<file path="config.mk">
export PLATFORM = ihp-sg13g2
export DESIGN_NAME = ifetch_unit
export DESIGN_NICKNAME = d
export VERILOG_FILES = /design/src/rtl/ifetch_unit.sv
export SDC_FILE = /design/constraint.sdc
export NUM_CORES = 1
export LEC_CHECK = 0
export BUFFER_PORTS_ARGS = -buffer_cell sg13g2_buf_4
export CORE_MARGIN = 18
export CORE_UTILIZATION = 40
export CTS_BUF_LIST = sg13g2_buf_4
export CTS_CLUSTER_SIZE = 6
export DETAILED_ROUTE_END_ITERATION = 10
export PLACE_DENSITY = 0.61
export SYNTH_ARGS = -nofsm -noshare
export SYNTH_HDL_FRONTEND = slang
export SYNTH_SLANG_ARGS = --single-unit
</file>
<file path="constraint.sdc">
create_clock -name clk -period 1.2 [get_ports clk]
set_input_delay 0 -clock clk [delete_from_list [all_inputs] [get_ports clk]]
set_output_delay 0 -clock clk [all_outputs]
set_load 0.02 [all_outputs]
</file>
<file path="src/rtl/ifetch_unit.sv">
// ifetch_unit: instruction-fetch front end with a PC-tagged FIFO toward decode.
//   clk, rst_n          : clock (rising edge), asynchronous active-low reset
//   imem_addr/imem_data : combinational instruction-memory read port
//   redirect_valid/_pc  : one-cycle fetch restart request and its target
//   inst_valid/ready    : decode handshake for the FIFO head
//   inst_data/inst_pc   : head instruction word and its PC
//   IFETCH_PERF_EN      : when defined, adds perf_fetch_cnt, perf_stall_cnt, perf_flush_cnt
module ifetch_unit #(
  parameter logic [31:0] RESET_PC = 32'h0000_0000,
  parameter int          DEPTH    = 2
) (
  input  logic        clk,
  input  logic        rst_n,
  output logic [31:0] imem_addr,
  input  logic [31:0] imem_data,
  input  logic        redirect_valid,
  input  logic [31:0] redirect_pc,
  output logic        inst_valid,
  input  logic        inst_ready,
  output logic [31:0] inst_data,
  output logic [31:0] inst_pc
`ifdef IFETCH_PERF_EN
  ,
  output logic [31:0] perf_fetch_cnt,
  output logic [31:0] perf_stall_cnt,
  output logic [31:0] perf_flush_cnt
`endif
);
  localparam int AW = $clog2(DEPTH);
  localparam int CW = AW + 1;
  localparam logic [CW-1:0] FULL = CW'(DEPTH);
  logic [31:0]   fetch_pc_q, fetch_pc_d;
  logic [AW-1:0] rd_ptr_q, rd_ptr_d, wr_ptr_q, wr_ptr_d;
  logic [CW-1:0] count_q, count_d;
  logic [31:0]   pc_mem_q [DEPTH];
  logic [31:0]   pc_mem_d [DEPTH];
  logic [31:0]   data_mem_q [DEPTH];
  logic [31:0]   data_mem_d [DEPTH];
  logic          pop, push;
  logic          unused_redirect_lsb;
  assign unused_redirect_lsb = ^redirect_pc[1:0];
  assign imem_addr  = fetch_pc_q;
  assign inst_valid = (count_q != '0);
  assign inst_data  = data_mem_q[rd_ptr_q];
  assign inst_pc    = pc_mem_q[rd_ptr_q];
  // A full FIFO still accepts a fetch when the head leaves in the same cycle.
  assign pop  = inst_valid & inst_ready;
  assign push = (count_q < FULL) | pop;
  always_comb begin
    fetch_pc_d = fetch_pc_q;
    rd_ptr_d   = rd_ptr_q;
    wr_ptr_d   = wr_ptr_q;
    count_d    = count_q;
    pc_mem_d   = pc_mem_q;
    data_mem_d = data_mem_q;
    if (redirect_valid) begin
      // Redirect discards this cycle's push/pop; the fetched word is from the old path.
      fetch_pc_d = {redirect_pc[31:2], 2'b00};
      rd_ptr_d   = '0;
      wr_ptr_d   = '0;
      count_d    = '0;
    end else begin
      if (push) begin
        pc_mem_d[wr_ptr_q]   = fetch_pc_q;
        data_mem_d[wr_ptr_q] = imem_data;
        wr_ptr_d             = wr_ptr_q + 1'b1;
        fetch_pc_d           = fetch_pc_q + 32'd4;
      end
      if (pop) rd_ptr_d = rd_ptr_q + 1'b1;
      count_d = (push & ~pop) ? count_q + 1'b1 : (pop & ~push) ? count_q - 1'b1 : count_q;
    end
  end
  always_ff @(posedge clk or negedge rst_n) begin
    if (!rst_n) begin
      fetch_pc_q <= RESET_PC;
      rd_ptr_q   <= '0;
      wr_ptr_q   <= '0;
      count_q    <= '0;
      for (int i = 0; i < DEPTH; i++) begin
        pc_mem_q[i]   <= '0;
        data_mem_q[i] <= '0;
      end
    end else begin
      fetch_pc_q <= fetch_pc_d;
      rd_ptr_q   <= rd_ptr_d;
      wr_ptr_q   <= wr_ptr_d;
      count_q    <= count_d;
      pc_mem_q   <= pc_mem_d;
      data_mem_q <= data_mem_d;
    end
  end
`ifdef IFETCH_PERF_EN
  logic [31:0] fetch_cnt_q, fetch_cnt_d, stall_cnt_q, stall_cnt_d, flush_cnt_q, flush_cnt_d;
  always_comb begin
    fetch_cnt_d = fetch_cnt_q + {31'd0, push & ~redirect_valid};
    stall_cnt_d = stall_cnt_q + {31'd0, (count_q == FULL) & ~pop & ~redirect_valid};
    flush_cnt_d = flush_cnt_q + {31'd0, redirect_valid};
  end
  always_ff @(posedge clk or negedge rst_n) begin
    if (!rst_n) begin
      fetch_cnt_q <= '0;
      stall_cnt_q <= '0;
      flush_cnt_q <= '0;
    end else begin
      fetch_cnt_q <= fetch_cnt_d;
      stall_cnt_q <= stall_cnt_d;
      flush_cnt_q <= flush_cnt_d;
    end
  end
  assign perf_fetch_cnt = fetch_cnt_q;
  assign perf_stall_cnt = stall_cnt_q;
  assign perf_flush_cnt = flush_cnt_q;
`endif
endmodule
</file>
==> flow_summary.toml, run 1 <==
[run_status]
status = "finished with violations"
violations = "fanout limit"

[worst_hold_path]
hold_start = "redirect_pc[23]"
whs_endpoint = "imem_addr[23]"
hold_class = "in -> reg"
whs_path_depth = 4

[synth]
synth_largest_area_cell = "dfrbpq_1"
synth_compound_area_frac = 0.02284
syn_avg_cell_area_sq_um = 23.64
syn_inst = 561
synth_top_cells_by_count = "184 x mux2_1, 158 x dfrbpq_1, 39 x nand2_1"
synth_xor_area_frac = 0.03284
yosysSeqAreaShare = 0.5837
synth_seq_cells = 158
synth.cell_area_sq_um = 13260
ys_types = 29
synth_mux_area_frac = 0.2548
synth_top_flop_cell = "dfrbpq_1"
yosysWarnings = 1
synth_simple_gate_area_share = 0.06827
yosysMostFrequentCell = "mux2_1"
synth_area_leaders = "dfrbpq_1 58%, mux2_1 25%, nand2_1 2.1%"
netlist.area_leader.share = 0.5837
synth_comb_area_leader = "multiplexers"

[sta]
whs_ns = 0.1524
period_needed_ns = 1.149
fmax_mhz = 870.7
skew_ns = 0.01035
drv_fanout = 1
setup_viol = 0
rsz0062_at_grt = "true"
setup_ws_ns = 0.05147
period_share = 0.9571
worst_slew_pin_slew_ns = 0.2576
hold_viol_final = 0
slew_headroom = 0.8973
slew_violations = 0

[critical_path]
cp.required_ns = 1.47
r2r_cells = 5
path_class = "reg -> reg"
worst_ep_arrival_time_ns = 1.42
crit_path_start_kind = "flop"
timing.rr.end = "pc_mem_q[48]"
critical_path.endpoint_type = "flop"
critPathMaxFanout = 8
r2r-start = "count_q[1]"
reg2reg_slack_ns = 0.05

[placed_design]
gp_congestion = 0.5429
dp_slack_ns = -0.04464
io_buffers = 158
dp_hpwl_um = 20850
placed_area_sq_um = 16090

[layout]
final_layout_size_suffix_gt1_frac = 0.2898
syn_to_final_growth_pct = 36.67
insertedDiodeCount = 0
final_cell_area_sq_um = 18120
fin_util = 0.5623
layout.nets = 978

[route]
drc = 0
postRouteAntennaNets = 0
drtIter0Drc = 193
routed_wl_um = 27230
wl_per_cell_um = 29.89
dr_total_vias = 5269
via_per_inst = 5.784
dr.pass1.iters = 4

[run]
cap_violations = 0

[die]
die_width_um = 218.1
fp-row-count = 47
tap_cells = 0
start_util = 0.4114
core_sq_um = 32230
design.die.area_sq_um = 47560
die_h_um = 218.1
io_pins = 165

[clocking]
path_clk_slew_ns = 0.04
clkLatencyLatePin_ns = 0.39
cts.sink_count = 158
cts_made_buffers = 49
cts_tree = "done"
ctsRootBufferMaster = "buf_4"
cts_buffer_depth = 3
h-tree-depth = 5

[global_route]
grt_max_degree = 17
grt_pass1_vias = 6071
grt_usage = 0.07597
gr-total-overflow = 0
grt_pass1_wl_um = 41830
antenna_found_initial = 0

[power]
irDropWorstVdd_uv = 10290
cellPowerDensity_nw_per_um2 = 832.1
leakage_nw = 1043
metrics by stage:
stage	TNS, ns	instances	total power, mW
3_3_place_gp	-0.04748	785	12.12
6_report	0	911	15.08
5_1_grt	-0.07706	911	15.70
2_1_floorplan	0	564	10.69
3_5_place_dp	-0.08523	785	12.18
4_1_cts	0	904	15.15
worst max-delay path by stage:
stage / start / end / cells after the start
after global placement: imem_addr[12] / imem_addr[31] / 6
final: count_q[1] / pc_mem_q[48] / 5
after detailed placement: imem_addr[12] / imem_addr[31] / 6
after global routing: imem_addr[12] / imem_addr[29] / 7
after CTS: count_q[1] / data_mem_q[6] / 6
after floorplan: imem_addr[6] / imem_addr[26] / 7
cells in the final DEF, fill, tap and decap left out, types with 6 or more instances in the layout:
| cell type | synthesis | final |
|---|---|---|
| buf_4 | 3 | 217 |
| xor2_1 | 18 | 18 |
| buf_8 | 4 | 12 |
| nand4_1 | 10 | 10 |
| nand2_1 | 39 | 39 |
| nand3_1 | 11 | 11 |
| dlygate4sd3_1 | 0 | 67 |
| inv_1 | 4 | 7 |
| mux2_1 | 184 | 184 |
| dfrbpq_2 | 0 | 7 |
| dfrbpq_1 | 158 | 151 |
| buf_1 | 32 | 78 |
| buf_2 | 11 | 20 |
| nor2_1 | 6 | 6 |
| nor3_1 | 7 | 7 |
| o21ai_1 | 29 | 29 |
| xnor2_1 | 12 | 12 |
critical path: stages (launching register included):
cell and delay (ns):
dfrbpq_1 0.23, nor2b_1 0.09, nor3_1 0.15, buf_4 0.19, buf_2 0.17, mux2_1 0.19
state kept, by name (all words and copies together) (netlist names):
register	count
imem_addr	30
data_mem_q	64
pc_mem_q	60
wr_ptr_q	1
rd_ptr_q	1
count_q	2
cell families (layout without fill, tap and decap cells):
group,Yosys count,after routing
multiplexers,186,186
flip-flops,158,158
buffers and inverters,54,401
other,1,4
AND/OR/NAND/NOR,99,99
XOR/XNOR,30,30
AO/OA/AOI/OAI,33,33
power by group:
| group | internal, mW | switching [mW] | total [mW] |
|---|---|---|---|
| clock | 1.50 | 1.32 | 2.82 |
| combinational | 1.97 | 1.35 | 3.33 |
| sequential | 8.55 | 0.383 | 8.93 |
area by class of cell:
type                            count  area [sq um]
Clock buffer                       49         711.2
Clock inverter                      3         16.33
Fill cell                        1642         14110
Inverter                            4         21.77
Multi-Input combinational cell    348          5030
Sequential cell                   158          7753
Tie cell                            4         29.03
Timing Repair Buffer              345          4563
routing by layer:
| layer | global-route usage | wire [um] |
|---|---|---|
| Metal5 | 0 | 0 |
| Metal4 | 0.0003701 | 199 |
| Metal3 | 0.1275 | 12800 |
| Metal2 | 0.1818 | 14230 |
repair_timing:
action | CTS | global route
pin swaps | 1 | 7
endpoints found under the setup margin | 43 | 111
gates cloned | 0 | 0
resized for setup | 9 | 25
hold buffers | 67 | 0
hold endpoints to repair | 108 | 0
setup buffers | 0 | 7
No activity file was read; power rests on OpenSTA's default activity.
==> inputs of run 2 (changes only) <==
- ABC_AREA: not set -> 1
==> run 2 against run 1 <==
Critical endpoint is now imem_addr[31]; largest cell class unchanged; largest power group unchanged; worst hold slack gained 0.029 ns; total power down 4.3%; clock power barely moved; via count grew 22%; design area up 3.3%; utilization is 1.8 points higher; sequential share of layout area shrank 1.4 points; first-iteration DRC count grew 26%; the run ends with fanout limit, setup timing unresolved; sequential power is 3.0% lower.
==> flow_summary.toml, run 2 <==
[synth]
yosysMostFrequentCell = "nand2_1"
synth.cell_area_sq_um = 13210
yosysSeqAreaShare = 0.5858
synth_area_leaders = "dfrbpq_1 59%, nand2_1 10%, o21ai_1 9.3%"
synth_xor_area_frac = 0.005493
synth_compound_area_frac = 0.1087
synth_simple_gate_area_share = 0.1549
synth_seq_cells = 158
synth_top_flop_cell = "dfrbpq_1"
syn_inst = 767
synth_top_cells_by_count = "188 x nand2_1, 158 x dfrbpq_1, 135 x o21ai_1"
synth_comb_area_leader = "simple AND/OR/NAND/NOR gates"
ys_types = 20
synth_mux_area_frac = 0.08514
syn_avg_cell_area_sq_um = 17.23
synth_largest_area_cell = "dfrbpq_1"
yosysWarnings = 1
netlist.area_leader.share = 0.5858

[placed_design]
placed_area_sq_um = 16460
io_buffers = 158
dp.cells = 1025
gp_congestion = 0.5479
dp_slack_ns = -0.9169
dp_hpwl_um = 22050

[critical_path]
setup.worst_path.start = "imem_addr[3]"
r2r_cells = 18
critical_path.endpoint_type = "flop"
cp.required_ns = 1.47
critPathMaxFanout = 6
crit_path_start_kind = "flop"
r2r-start = "imem_addr[3]"
path_class = "reg -> reg"
worst_ep_arrival_time_ns = 2.38

[layout]
final_cell_area_sq_um = 18720
fin_util = 0.5806
fin_cells = 1162
top_register = "data_mem_q"
layout.nets = 1227
final_layout_size_suffix_gt1_frac = 0.2470
final_common_cell = "buf_4"
final_cell_mix = "214 x buf_4, 182 x nand2_1, 153 x dfrbpq_1, 135 x o21ai_1, 110 x buf_1"
largest_reg_flops = 64
syn_to_final_growth_pct = 41.65
insertedDiodeCount = 0

[sta]
slew_violations = 0
worst_slew_pin_slew_ns = 0.2427
fmax_mhz = 475.1
drv_fanout = 1
hold_viol_final = 0
slew_headroom = 0.9032
rsz0062_at_grt = "true"
period_share = 1.754
period_needed_ns = 2.105
skew_ns = 0.01199
setup_viol = 19
setup_ws_ns = -0.9046
setup_tns_ns = -10.88

[route]
dr.pass1.iters = 4
via_per_inst = 5.515
postRouteAntennaNets = 0
drtIter0Drc = 243
wl_per_cell_um = 24.80
drc = 0
routed_wl_um = 28820
dr_total_vias = 6409

[global_route]
grt_usage = 0.08119
grt_pass1_vias = 6910
antenna_found_initial = 0
gr-total-overflow = 0
grt_pass1_wl_um = 44840
grt_max_degree = 17

[die]
core_sq_um = 32230
start_util = 0.4099
fp-row-count = 47
tap_cells = 0
io_pins = 165
die_width_um = 217.7
design.die.area_sq_um = 47410
die_h_um = 217.7

[power]
irDropWorstVdd_uv = 12400
leakage_nw = 996.2
cellPowerDensity_nw_per_um2 = 771.4

[run_status]
violations = "fanout limit, setup timing"
status = "finished with violations"

[run]
cap_violations = 0

[worst_hold_path]
hold_start = "imem_data[22]"
whs_path_depth = 4
hold_class = "in -> reg"

[clocking]
h-tree-depth = 5
ctsRootBufferMaster = "buf_4"
cts_buffer_depth = 3
clkLatencyLatePin_ns = 0.39
cts.sink_count = 158
cts_tree = "done"
cts_made_buffers = 49
path_clk_slew_ns = 0.04
[run 2: logic make-up after synthesis]
logic type      count (synthesis)
simple gates                  261
flops                         158
xor+xnor                        5
buf+inv                       125
mux                            62
other cells                     1
compound gates                155
[run 2: power by group]
group | internal [mW] | total [mW] | switching [mW]
Sequential | 8.34 | 8.66 | 0.321
Combinational | 1.54 | 2.95 | 1.41
Clock | 1.50 | 2.82 | 1.32
Total | 11.4 | 14.4 | 3.05
[run 2: final cells by class]
cell class / instances / area [sq um]
tie: 4 / 29.03
clock buffer: 49 / 711.2
multi-input combinational: 483 / 4725
inverter: 77 / 424.6
clock inverter: 5 / 27.22
fill: 1689 / 13520
timing repair buffer: 386 / 5049
sequential: 158 / 7749
[run 2: metal layers]
| layer | global-route usage | wire length [um] | up-vias | part of all wire |
|---|---|---|---|---|
| Metal1 | - | - | 3442 | - |
| Metal2 | 0.1975 | 15210 | 2889 | 0.53 |
| Metal3 | 0.1329 | 13130 | 69 | 0.46 |
| Metal4 | 0.001484 | 456 | 9 | 0.016 |
| Metal5 | 0 | 18 | - | 0.00062 |
[run 2: worst paths after layout]
kind,to,slack (ns)
min,data_mem_q[54],0.18
max reg2reg,imem_addr[31],-0.90
min in group asynchronous,pc_mem_q[56],0.21
max,imem_addr[31],-0.90
max in group asynchronous,data_mem_q[59],0.52
min reg2reg,pc_mem_q[36],0.29
[run 2: what timing repair did]
item,in CTS,in global routing
hold buffers,65,0
endpoints found under the hold margin,109,0
pin swaps,3,6
setup buffers,9,12
endpoints found under the setup margin,68,129
resized for setup,7,40
[run 2: worst max-delay path: stages (launching register included)]
cell,delay [ns]
dfrbpq_2,0.19
nand3_1,0.11
nor3_2,0.10
nand4_1,0.12
buf_2,0.11
nor3_2,0.09
nand4_1,0.13
buf_2,0.12
nor3_2,0.09
nand4_1,0.17
nor3_2,0.11
nand4_1,0.12
buf_2,0.11
nor3_2,0.09
buf_8,0.11
nand3_1,0.06
nand2_1,0.05
nand3_1,0.07
nand2_1,0.04
[run 2: metrics by stage]
stage / power (mW) / hold slack [ns]
final: 14.44 / 0.1817
after global routing: 15.08 / 0.1299
after CTS: 14.43 / 0.1430
after detailed placement: 11.47 / 0.1871
after global placement: 11.44 / 0.1894
after floorplan: 10.05 / 0.09701
